`src/rtl/cmd_sched.sv`:
```
// Command scheduler: queues engine commands, issues DMA read bursts for the
// active command, tracks per-engine completion and raises a sticky interrupt.
module cmd_sched #(
    parameter int unsigned NUM_ENG   = 4,
    parameter int unsigned ADDR_W    = 32,
    parameter int unsigned LEN_W     = 16,
    parameter int unsigned MAX_BURST = 16,
    parameter int unsigned CQ_DEPTH  = 8
) (
    input  logic               clk,
    input  logic               rst,
    input  logic               cmd_valid,
    output logic               cmd_ready,
    input  logic [NUM_ENG-1:0] cmd_mask,
    input  logic [ADDR_W-1:0]  cmd_raddr,
    input  logic [ADDR_W-1:0]  cmd_waddr,
    input  logic [LEN_W-1:0]   cmd_words,
    output logic [NUM_ENG-1:0] eng_ready,
    input  logic [NUM_ENG-1:0] eng_valid,
    output logic               rd_req,
    input  logic               rd_ack,
    output logic [ADDR_W-1:0]  rd_addr,
    output logic [7:0]         rd_len,
    output logic [ADDR_W-1:0]  wr_addr,
    output logic               busy,
    output logic               irq,
    input  logic               irq_clr,
    output logic [15:0]        cmd_cnt
);

    localparam int unsigned PTR_W = $clog2(CQ_DEPTH);
    localparam int unsigned CNT_W = PTR_W + 1;

    typedef enum logic [2:0] {StIdle, StLoad, StBurst, StWait, StDone} state_e;

    state_e state_q, state_d;

    // Command queue storage and pointers
    logic [NUM_ENG-1:0] mask_mem  [CQ_DEPTH];
    logic [ADDR_W-1:0]  raddr_mem [CQ_DEPTH];
    logic [ADDR_W-1:0]  waddr_mem [CQ_DEPTH];
    logic [LEN_W-1:0]   words_mem [CQ_DEPTH];
    logic [PTR_W-1:0]   wptr_q, rptr_q;
    logic [CNT_W-1:0]   occ_q;
    logic               push, pop;

    // Active command state
    logic [NUM_ENG-1:0] mask_q, done_q, eng_ready_q, eng_hit;
    logic [ADDR_W-1:0]  addr_q, wr_addr_q;
    logic [LEN_W-1:0]   rem_q;
    logic [7:0]         burst_len;
    logic               irq_q;
    logic [15:0]        cmd_cnt_q;

    assign cmd_ready = (occ_q < CNT_W'(CQ_DEPTH));
    assign push      = cmd_valid && cmd_ready;
    assign pop       = (state_q == StLoad);

    // A completion only counts for an engine that is still being held.
    assign eng_hit   = eng_valid & eng_ready_q;

    assign burst_len = (rem_q > LEN_W'(MAX_BURST)) ? 8'(MAX_BURST) : 8'(rem_q);

    assign rd_req    = (state_q == StBurst);
    assign rd_addr   = rd_req ? addr_q : '0;
    assign rd_len    = rd_req ? burst_len : '0;
    assign wr_addr   = wr_addr_q;
    assign eng_ready = eng_ready_q;
    assign busy      = (state_q != StIdle);
    assign irq       = irq_q;
    assign cmd_cnt   = cmd_cnt_q;

    // Queue storage write; no reset needed since occupancy guards reads
    always_ff @(posedge clk) begin
        if (push) begin
            mask_mem[wptr_q]  <= cmd_mask;
            raddr_mem[wptr_q] <= cmd_raddr;
            waddr_mem[wptr_q] <= cmd_waddr;
            words_mem[wptr_q] <= cmd_words;
        end
    end

    // Queue pointers and occupancy
    always_ff @(posedge clk) begin
        if (rst) begin
            wptr_q <= '0;
            rptr_q <= '0;
            occ_q  <= '0;
        end else begin
            if (push) wptr_q <= wptr_q + PTR_W'(1);
            if (pop)  rptr_q <= rptr_q + PTR_W'(1);
            occ_q <= occ_q + CNT_W'(push) - CNT_W'(pop);
        end
    end

    // FSM state register
    always_ff @(posedge clk) begin
        if (rst) state_q <= StIdle;
        else     state_q <= state_d;
    end

    // FSM next state; WAIT looks at this cycle's completions so DONE follows the
    // last completion by exactly one cycle
    always_comb begin
        state_d = state_q;
        unique case (state_q)
            StIdle:  if (occ_q != '0) state_d = StLoad;
            StLoad:  state_d = (words_mem[rptr_q] != '0) ? StBurst : StWait;
            StBurst: if (rd_ack && (rem_q == LEN_W'(burst_len))) state_d = StWait;
            StWait:  if ((done_q | eng_hit) == mask_q) state_d = StDone;
            StDone:  state_d = StIdle;
            default: state_d = StIdle;
        endcase
    end

    // Active command datapath: latch on LOAD, advance on burst ack, track completions
    always_ff @(posedge clk) begin
        if (rst) begin
            mask_q      <= '0;
            done_q      <= '0;
            eng_ready_q <= '0;
            addr_q      <= '0;
            wr_addr_q   <= '0;
            rem_q       <= '0;
        end else begin
            eng_ready_q <= eng_ready_q & ~eng_valid;
            done_q      <= done_q | eng_hit;
            unique case (state_q)
                StLoad: begin
                    mask_q      <= mask_mem[rptr_q];
                    eng_ready_q <= mask_mem[rptr_q];
                    addr_q      <= raddr_mem[rptr_q];
                    wr_addr_q   <= waddr_mem[rptr_q];
                    rem_q       <= words_mem[rptr_q];
                end
                StBurst: begin
                    if (rd_ack) begin
                        addr_q <= addr_q + ADDR_W'(burst_len);
                        rem_q  <= rem_q - LEN_W'(burst_len);
                    end
                end
                StDone:  done_q <= '0;
                default: ;
            endcase
        end
    end

    // Sticky interrupt (set beats clear) and completed-command counter
    always_ff @(posedge clk) begin
        if (rst) begin
            irq_q     <= 1'b0;
            cmd_cnt_q <= '0;
        end else if (state_q == StDone) begin
            irq_q     <= 1'b1;
            cmd_cnt_q <= cmd_cnt_q + 16'd1;
        end else if (irq_clr) begin
            irq_q     <= 1'b0;
        end
    end

endmodule

```
`config.mk`:
```
export PLATFORM = ihp-sg13g2
export DESIGN_NAME = cmd_sched
export DESIGN_NICKNAME = d
export VERILOG_FILES = /design/src/rtl/cmd_sched.sv
export SDC_FILE = /design/constraint.sdc
export NUM_CORES = 1
export LEC_CHECK = 0
export BUFFER_PORTS_ARGS = -buffer_cell sg13g2_buf_2
export CORE_MARGIN = 22
export CORE_UTILIZATION = 60
export CTS_CLUSTER_DIAMETER = 150
export DETAILED_ROUTE_END_ITERATION = 6
export HOLD_SLACK_MARGIN = 0.1
export PLACE_DENSITY_LB_ADDON = 0.05
export SYNTH_ARGS = -nofsm -noshare
export SYNTH_HDL_FRONTEND = slang
export SYNTH_SLANG_ARGS = --single-unit
```
`constraint.sdc`:
```
create_clock -name clk -period 2.12 [get_ports clk]
set_clock_uncertainty 0.05 [all_clocks]
set_input_delay 0.424 -clock clk [delete_from_list [all_inputs] [get_ports clk]]
set_output_delay 0.424 -clock clk [all_outputs]
set_load 0.05 [all_outputs]
```
### Word level (Yosys, flattened, before mapping)

Memory sizes are Yosys's and may differ from the RTL's. A register that Yosys moved wholly into a read port is not among the register bits.
Index checks and enable logic that the tools add are counted.

* input port bits: 93
* logic and storage cells: 72
* bits in registers: 90
* memories: 4
* output and inout port bits: 96
* RAM bits: 672

* multiplexer cells: 23
* $add $sub $neg: 7
* bitwise gates (word level): 4
* order comparisons: 2
* reductions and logical operators: 11
* equality and inequality tests: 10

Memories
* raddr_mem: words 8, width 32, rd ports 1, clocked after Yosys merged registers in 1, write ports 1, line 40 `logic [ADDR_W-1:0] raddr_mem [CQ_DEPTH];`
* waddr_mem: words 8, width 32, rd ports 1, clocked after Yosys merged registers in 1, write ports 1, line 41 `logic [ADDR_W-1:0] waddr_mem [CQ_DEPTH];`
* words_mem: words 8, width 16, rd ports 1, clocked after Yosys merged registers in 1, write ports 1, line 42 `logic [LEN_W-1:0] words_mem [CQ_DEPTH];`
* mask_mem: words 8, width 4, rd ports 1, clocked after Yosys merged registers in 1, write ports 1, line 39 `logic [NUM_ENG-1:0] mask_mem [CQ_DEPTH];`

Operator list (number)
* $mux 32: 2
* $pmux 32 s2: 1
* $add 32x8->32: 1
* $pmux 16 s2: 1
* $mux 3: 9
* $add 16x1->16 const B: 1
* $eq 16x8->1: 1
* $gt 16x5->1 const B: 1
* $mux 16: 1
* $mux 8: 2
* $reduce_bool 16->1: 1
* $sub 16x8->16: 1
* $pmux 3 s4: 1
* $and 4x4->4: 2
* $add 3x1->3 const B: 2
* $eq 3x2->1 const B: 2
* $mux 1: 5
* $add 4x1->4: 1
* $eq 4x4->1: 1
* $lt 4x4->1 const B: 1
* $mux 4: 1
* $ne 2x1->1 const B: 2
* $ne 2x2->1 const B: 2
* $not 4->4: 1
* other kinds (12): 14

### Logic depth before layout (Yosys ltp)

Gate-level depths: netlist of run 1.

* depth after elaboration: 6
* mapped depth: 12
* mapped depth without buffers: 8

### Worst setup path after synthesis of run 1

Ideal clock, no wire load.

* path type: register to register
* start: register cmd_cnt_q[0] (netlist: cmd_cnt[0])
* end: register cmd_cnt_q[15] (netlist: cmd_cnt[15])
* library setup time: 0.124 ns
* data arrival time: 1.616 ns
* slack: 0.330 ns
* cell stages (with the launch flop): 10
* buffers on the path: 2
* clock period less this slack: 1.790 ns
* path through: dfrbpq_1 -> and3_1 -> and4_1 -> buf_8 -> nand4_1 -> buf_4 -> nor4_2 -> nand4_1 -> or3_1 -> a21oi_2

* cells in the longest elaborated chain, start to end: 1

RTL lines
* start: declaration: line 53 `logic [15:0] cmd_cnt_q;`
* start signal: assignment: line 155 `cmd_cnt_q <= cmd_cnt_q + 16'd1;`
* $add 16x1->16: line 155

Every way passes these cells.
A chain may end at the register's enable or synchronous reset.

### Worst setup path after layout of run 1

* start: register state_q[2]
* end: output port rd_addr[7]

* cells in the longest elaborated chain, start to end: 2

RTL lines
* start: declaration: line 36 `state_e state_q, state_d;`
* start signal: assignment: line 98 `if (rst) state_q <= StIdle;`
* start signal: assignment: line 99 `else state_q <= state_d;`
* $eq 3x2->1: line 64 `assign rd_req = (state_q == StBurst);`
* $mux 32: line 65 `assign rd_addr = rd_req ? addr_q : '0;`
* end: declaration: line 22 `output logic [ADDR_W-1:0] rd_addr,`

Every way passes these cells.

==> results of run 1 <==
cells in the final DEF (no fill, tap or decap), types with 12 or more instances in the layout:
master and instances:
sg13g2_a21oi_1 50, sg13g2_buf_16 129, sg13g2_dfrbpq_1 796, sg13g2_nor4_1 25
sg13g2_a221oi_1 21, sg13g2_nand3_1 39, sg13g2_nand2b_1 15, sg13g2_nand2_1 67
sg13g2_buf_8 12, sg13g2_mux4_1 168, sg13g2_inv_1 31, sg13g2_nor3_1 73
sg13g2_tiehi 797, sg13g2_and2_1 27, sg13g2_buf_2 258, sg13g2_o21ai_1 63
sg13g2_mux2_1 744, sg13g2_xnor2_1 22, sg13g2_nor2_1 158, sg13g2_a22oi_1 28
sg13g2_buf_1 196, sg13g2_buf_4 29
tightest hold or removal path, delay by kind of cell:
kind / cells / cell delay, ns
buf+inv: 2 / 0.08
simple gates: 1 / 0.03
compound gates: 1 / 0.07
state kept, by name, indices dropped and copies added (netlist names), 16 cells and up, named ones only:
signal,cells
addr_q,32
waddr_mem,256
rem_q,16
raddr_mem,256
cmd_cnt,16
words_mem,128
wr_addr,32
mask_mem,32
stage by stage:
step | std cells | util (%)
detailed placement | 3715 | 66.82
CTS | 3846 | 72.05
global route | 3849 | 72.10
finish | 3849 | 72.10
floorplan | 3558 | -
global placement | 3715 | 66.82
logic make-up after synthesis:
logic type | count (synthesis) | share of synthesized area [%]
XOR/XNOR | 31 | 0.6592
AND/OR/NAND/NOR | 478 | 6.134
multiplexers | 912 | 29.15
buffers and inverters | 365 | 4.194
other | 2 | 0.02126
flip-flops | 797 | 57.20
AO/OA/AOI/OAI | 175 | 2.643
final cells by class:
cell class	count	area [sq um]
sequential	797	39050
fill	4547	31630
multi-input combinational	1596	26380
clock buffer	130	5875
tie	800	5806
timing repair buffer	494	4443
inverter	32	176.0
metal layers:
layer	vias to the layer above	share of wire, %	wire (um)	track usage, %
Metal4	18	1.5	1979	0.02921
Metal5	-	0.14	175	0
Metal1	12100	-	-	-
Metal3	378	46	58180	18.95
Metal2	10730	53	67500	27.36
report_power, final:
group	switching (mW)	internal, mW
registers	1.71	26.4
clock network	4.45	8.85
logic	4.84	5.60
total	11.0	40.8
worst paths after layout:
kind / to / slack (ns) / cells past startpoint
max: rd_addr[7] / 0.13 / 6
min: irq / 0.24 / 4
max reg2reg: cmd_cnt[15] / 0.25 / 7
min reg2reg: mask_q[0] / 0.26 / 2
what timing repair did:
item	in CTS	in global routing
setup buffers	1	3
cloned	0	0
resized for setup	7	8
setup endpoints to repair	19	25
pin swaps	0	3
endpoints found under the hold margin	0	0
==> reports/qor.json, run 1 <==
{
  "run_status": {
    "status": "complete, but fails checks",
    "failing_checks": "fanout limit"
  },
  "setup_path": {
    "critical-path-top-delay-family": "buffers and inverters",
    "cp_slowest_cell": "sg13g2_nor2_1",
    "slowest_delay_ns": 0.26,
    "critical_path.max_fanout": 8,
    "timing.setup.critical_path_class": "reg -> out",
    "worstPathRequired_ns": 1.65,
    "critical_path.endpoint_type": "output port",
    "timing.rr.start": "state_q[1]",
    "critical_path.cell_chain": "inv_1 > nand3_1 > buf_4 > buf_1 > nor2_1 > buf_2",
    "cp.buffers_inverters": 4,
    "setup_crit_start": "state_q[2]",
    "critical_path.startpoint_type": "flop",
    "cp.arrival_ns": 1.52
  },
  "die": {
    "design.portCount": 189,
    "core.rowCount": 89,
    "die_width_um": 381.3,
    "fp.dieArea_sq_um": 145400,
    "core_region_area_sq_um": 113400,
    "die_h_um": 381.3,
    "floorplan.initialDensity_pct": 60.22,
    "tap_cells": 0
  },
  "yosys": {
    "postSynthCellCount": 2760,
    "postSynthRegisterBits": 797,
    "synth.lib_cells_used.distinct": 38,
    "synth_warnings": 1,
    "synth.top_cells.by_area": "sg13g2_dfrbpq_1 57%, sg13g2_mux2_1 20%, sg13g2_mux4_1 9.4%, sg13g2_buf_1 2.5%, sg13g2_nor2_1 1.7%",
    "yosys-top-cells-count": "797 x sg13g2_dfrbpq_1, 744 x sg13g2_mux2_1, 232 x sg13g2_buf_1",
    "postSynthAreaPerCell_sq_um": 24.73,
    "area_of_the_mapped_netlist_sq_um": 68260,
    "dominantRegCellSynth": "sg13g2_dfrbpq_1",
    "synth.most_common_cell": "sg13g2_dfrbpq_1",
    "yosysSeqAreaShare_pct": 57.20,
    "synth_top_area_share_pct": 57.20,
    "synth.largest_area_cell": "sg13g2_dfrbpq_1"
  },
  "sta": {
    "report.final.setup_viol": 0,
    "max_fanout_violation_count": 1,
    "final_min_period_over_clock_period_pct": 93.92,
    "finalHoldViolations": 0,
    "tightestPinTransition_ns": 0.4480,
    "finalWorstSetupSlack_ns": 0.1288,
    "max_freq_mhz": 502.2,
    "drv_slew": 0,
    "timing.max_slew.rel_slack_pct": 82.13,
    "hold_ws_ns": 0.2415,
    "totalNegativeSetupSlack_ns": 0,
    "min_period_ns": 1.991
  },
  "grt": {
    "globalRouteOverflowTotal": 0,
    "grt_max_degree": 17,
    "first_pass_grt_wire_length_um": 192600,
    "number_of_global_route_vias_before_repair": 25510,
    "antenna_violations_before_repair": 0,
    "grtUsageTotal_pct": 11.38
  },
  "drt": {
    "drt_iter0_markers": 1140,
    "vias": 23230,
    "antenna_violating_nets_post_route": 0,
    "routed_via_count_divided_by_cell_count": 6.035,
    "avgRoutedWirePerCell_um": 33.21,
    "drt-pass1-iter-count": 5,
    "wirelength_um": 127800,
    "drc_errors": 0
  },
  "job": {
    "drv_cap": 0
  },
  "clock_network": {
    "cts_hold_repair.buffers": 0,
    "cts_inserted_buffers": 117,
    "tritoncts_num_sinks": 797,
    "cts.path.max_buffers": 3,
    "clkSlewWorstSetupHoldPaths_ns": 0.03,
    "clockRootBuffer": "sg13g2_buf_16",
    "cts_max_level": 4,
    "clock_latency_at_the_later_pin_of_the_worst_skew_pair_ns": 0.35,
    "tritoncts": "built"
  },
  "place": {
    "gp_congestion": 0.4958,
    "place_worst_setup_slack_ns": 0.1526,
    "place.detailed.hpwl_um": 97310,
    "detailed_place.area_sq_um": 75750,
    "buffer_ports.inserted": 185
  },
  "layout": {
    "areaGrowthSynthToFinish_pct": 19.72,
    "share_of_layout_cells_above_drive_strength_1_pct": 11.64,
    "nNetsFinal": 3931,
    "design_area_sq_um": 81730,
    "count_of_inserted_antenna_diode_cells": 0
  },
  "pwr": {
    "power.leakage_nw": 2578,
    "worst_ir_drop_vdd_v": 0.01632,
    "p_per_area_nw_per_um2": 633.9,
    "post_layout_total_power_mw": 51.81
  },
  "min_path": {
    "hp-class": "in -> reg",
    "hp-start": "irq_clr"
  }
}
Note: power is estimated with default switching activity, not from simulation.
==> run 2: changes to the inputs <==
--- a/config.mk
+++ b/config.mk
@@ -6,6 +6,7 @@
 export NUM_CORES = 1
 export LEC_CHECK = 0
 export BUFFER_PORTS_ARGS = -buffer_cell sg13g2_buf_2
+export CORE_ASPECT_RATIO = 0.75
 export CORE_MARGIN = 22
 export CORE_UTILIZATION = 60
 export CTS_CLUSTER_DIAMETER = 150
==> run 2 against run 1 <==
Effect of this change: the run still ends with fanout limit unresolved; cell count is 0.34% higher; worst hold slack worse by 0.0085 ns; global-route usage is 0.10 points higher; register-to-register slack worse by 0.08 ns; sequential power hardly changed; non-clock buffer count is 13 higher; sequential share of layout area is 0.26 points lower; total power is 0.56% higher; critical path depth stayed put; clock-buffer cell count stayed put; design area is 0.55% higher.
==> reports/qor.json, run 2 (synthesis results as in run 1) <==
{
  "run_status": {
    "status": {"value": "complete, but fails checks", "change": "unchanged"},
    "failing_checks": {"value": "fanout limit", "change": "unchanged"}
  },
  "pwr": {
    "power.leakage": {"value": 2560, "unit": "nW", "change": "was 2578 nW"},
    "post_layout_total_power": {"value": 52.10, "unit": "mW", "change": "was 51.81 mW"},
    "p_per_area": {"value": 634.0, "unit": "nW/um^2", "change": "was 633.9 nW/um^2"},
    "worst_ir_drop_vdd": {"value": 0.01049, "unit": "V", "change": "was 0.01632 V"}
  },
  "sta": {
    "final_min_period_over_clock_period": {"value": 95.59, "unit": "%", "change": "was 93.92%"},
    "report.final.setup_viol": {"value": 0, "change": "unchanged"},
    "max_freq": {"value": 493.5, "unit": "MHz", "change": "was 502.2 MHz"},
    "finalWorstSetupSlack": {"value": 0.09352, "unit": "ns", "change": "was 0.1288 ns"},
    "hold_ws": {"value": 0.2330, "unit": "ns", "change": "was 0.2415 ns"},
    "max_fanout_violation_count": {"value": 1, "change": "unchanged"},
    "finalHoldViolations": {"value": 0, "change": "unchanged"},
    "min_period": {"value": 2.026, "unit": "ns", "change": "was 1.991 ns"},
    "tightestPinTransition": {"value": 0.4003, "unit": "ns", "change": "was 0.4480 ns"},
    "drv_slew": {"value": 0, "change": "unchanged"},
    "timing.max_slew.rel_slack": {"value": 84.03, "unit": "%", "change": "was 82.13%"},
    "grt_setup_unrepaired": "yes"
  },
  "clock_network": {
    "clkSlewWorstSetupHoldPaths": {"value": 0.03, "unit": "ns", "change": "about the same"},
    "cts_inserted_buffers": {"value": 117, "change": "unchanged"},
    "cts_max_level": {"value": 4, "change": "unchanged"},
    "clock_latency_at_the_later_pin_of_the_worst_skew_pair": {"value": 0.36, "unit": "ns", "change": "was 0.35 ns"},
    "cts.path.max_buffers": {"value": 3, "change": "unchanged"},
    "tritoncts": {"value": "built", "change": "unchanged"},
    "clockRootBuffer": {"value": "sg13g2_buf_16", "change": "unchanged"},
    "tritoncts_num_sinks": {"value": 797, "change": "unchanged"},
    "cts_hold_repair.buffers": {"value": 0, "change": "unchanged"}
  },
  "drt": {
    "drt_iter0_markers": {"value": 1049, "change": "was 1,140"},
    "avgRoutedWirePerCell": {"value": 33.87, "unit": "um", "change": "was 33.21 um"},
    "vias": {"value": 23770, "change": "was 23,230"},
    "antenna_violating_nets_post_route": {"value": 0, "change": "unchanged"},
    "metal4_wirelength": {"value": 3480, "unit": "um", "change": "was 1979 um"},
    "highest_metal_used": {"value": "Metal5", "change": "unchanged"},
    "wl_metal3": {"value": 57970, "unit": "um", "change": "was 58,180 um"},
    "drt-pass1-iter-count": {"value": 5, "change": "unchanged"},
    "route.layer.metal2.wl": {"value": 69240, "unit": "um", "change": "was 67,500 um"},
    "wirelength": {"value": 130800, "unit": "um", "change": "was 127,800 um"},
    "drc_errors": {"value": 0, "change": "unchanged"},
    "routed_via_count_divided_by_cell_count": {"value": 6.154, "change": "was 6.035"}
  },
  "place": {
    "detailed_place.area": {"value": 76120, "unit": "sq um", "change": "was 75,750 sq um"},
    "buffer_ports.inserted": {"value": 185, "change": "unchanged"},
    "gp_congestion": {"value": 0.4968, "change": "was 0.4958"},
    "place_worst_setup_slack": {"value": 0.1720, "unit": "ns", "change": "was 0.1526 ns"},
    "place.detailed.hpwl": {"value": 98620, "unit": "um", "change": "was 97,310 um"}
  },
  "die": {
    "core_region_area": {"value": 113300, "unit": "sq um", "change": "was 113,400 sq um"},
    "fp.dieArea": {"value": 145700, "unit": "sq um", "change": "was 145,400 sq um"},
    "die_width": {"value": 433.5, "unit": "um", "change": "was 381.3 um"},
    "design.portCount": {"value": 189, "change": "unchanged"},
    "floorplan.initialDensity": {"value": 60.25, "unit": "%", "change": "was 60.22%"},
    "die_h": {"value": 336.1, "unit": "um", "change": "was 381.3 um"},
    "tap_cells": {"value": 0, "change": "unchanged"},
    "core.rowCount": {"value": 77, "change": "was 89"}
  },
  "layout": {
    "count_of_inserted_antenna_diode_cells": {"value": 0, "change": "unchanged"},
    "share_of_layout_cells_above_drive_strength_1": {"value": 12.01, "unit": "%", "change": "was 11.64%"},
    "areaGrowthSynthToFinish": {"value": 20.39, "unit": "%", "change": "was 19.72%"},
    "nNetsFinal": {"value": 3944, "change": "was 3,931"},
    "biggestRegsByFlops": {"value": "raddr_mem (256), waddr_mem (256), words_mem (128)", "change": "unchanged"},
    "layout_common_cells": {"value": "797 x sg13g2_dfrbpq_1, 797 x sg13g2_tiehi, 744 x sg13g2_mux2_1", "change": "was 797 x sg13g2_tiehi, 796 x sg13g2_dfrbpq_1, 744 x sg13g2_mux2_1"},
    "design_area": {"value": 82180, "unit": "sq um", "change": "was 81,730 sq um"}
  },
  "grt": {
    "antenna_violations_before_repair": {"value": 0, "change": "unchanged"},
    "grtUsageTotal": {"value": 11.48, "unit": "%", "change": "was 11.38%"},
    "grt_max_degree": {"value": 17, "change": "unchanged"},
    "first_pass_grt_wire_length": {"value": 196900, "unit": "um", "change": "was 192,600 um"},
    "globalRouteOverflowTotal": {"value": 0, "change": "unchanged"},
    "number_of_global_route_vias_before_repair": {"value": 25810, "change": "was 25,510"}
  },
  "setup_path": {
    "timing.setup.critical_path_class": {"value": "reg -> out", "change": "unchanged"},
    "critical_path.endpoint_type": {"value": "output port", "change": "unchanged"},
    "worstPathRequired": {"value": 1.65, "unit": "ns", "change": "about the same"},
    "cp.arrival": {"value": 1.55, "unit": "ns", "change": "was 1.52 ns"},
    "critical_path.startpoint_type": {"value": "flop", "change": "unchanged"},
    "worst-r2r-cell-count": {"value": 9, "change": "was 7"},
    "critical_path.max_fanout": {"value": 8, "change": "unchanged"}
  },
  "min_path": {
    "hp-class": {"value": "in -> reg", "change": "unchanged"},
    "hold_path_depth": {"value": 2, "change": "was 4"}
  },
  "job": {
    "drv_cap": {"value": 0, "change": "unchanged"}
  }
}
[run 2: what timing repair did]
action                                  CTS  global route
endpoints found under the setup margin   14            34
endpoints found under the hold margin     0             0
gates cloned                              0             0
resized for setup                        11            15
pin swaps                                 1             5
setup buffers                             1             9
[run 2: worst paths after layout]
check / from / endpoint / slack [ns]
max: state_q[0] / rd_addr[3] / 0.09
min: rst / addr_q[5] / 0.23
min reg2reg: wr_addr[2] / wr_addr[2] / 0.26
max reg2reg: rem_q[10] / addr_q[6] / 0.17
[run 2: power breakdown]
group	internal, mW	switching [mW]
Clock	8.85	4.45
Combinational	5.69	4.97
Sequential	26.4	1.78
Total	40.9	11.2
[run 2: area by class of cell]
type,count,area [sq um]
Sequential cell,797,39040
Fill cell,4540,31120
Multi-Input combinational cell,1596,26400
Clock buffer,130,5875
Tie cell,800,5806
Timing Repair Buffer,507,4879
Inverter,32,177.8
[run 2: metrics by stage]
step | util (%) | TNS [ns] | std cells
detailed placement | 67.18 | 0 | 3722
CTS | 72.43 | 0 | 3853
floorplan | - | 0 | 3558
finish | 72.53 | 0 | 3862
global placement | 67.18 | 0 | 3722
global route | 72.53 | -0.1204 | 3862
[run 2: layer usage]
layer / track usage (%) / vias up
Metal1: - / 12120
Metal2: 28.09 / 11170
Metal3: 18.43 / 473
Metal4: 0.4638 / 8
Metal5: 0 / -
[run 2: critical path, cell delays in order (launching register included)]
cell and delay (ns):
sg13g2_dfrbpq_1 0.22, sg13g2_inv_1 0.10, sg13g2_nand3_1 0.13, sg13g2_buf_1 0.16, sg13g2_buf_4 0.14, sg13g2_nor2_1 0.23, sg13g2_buf_2 0.22
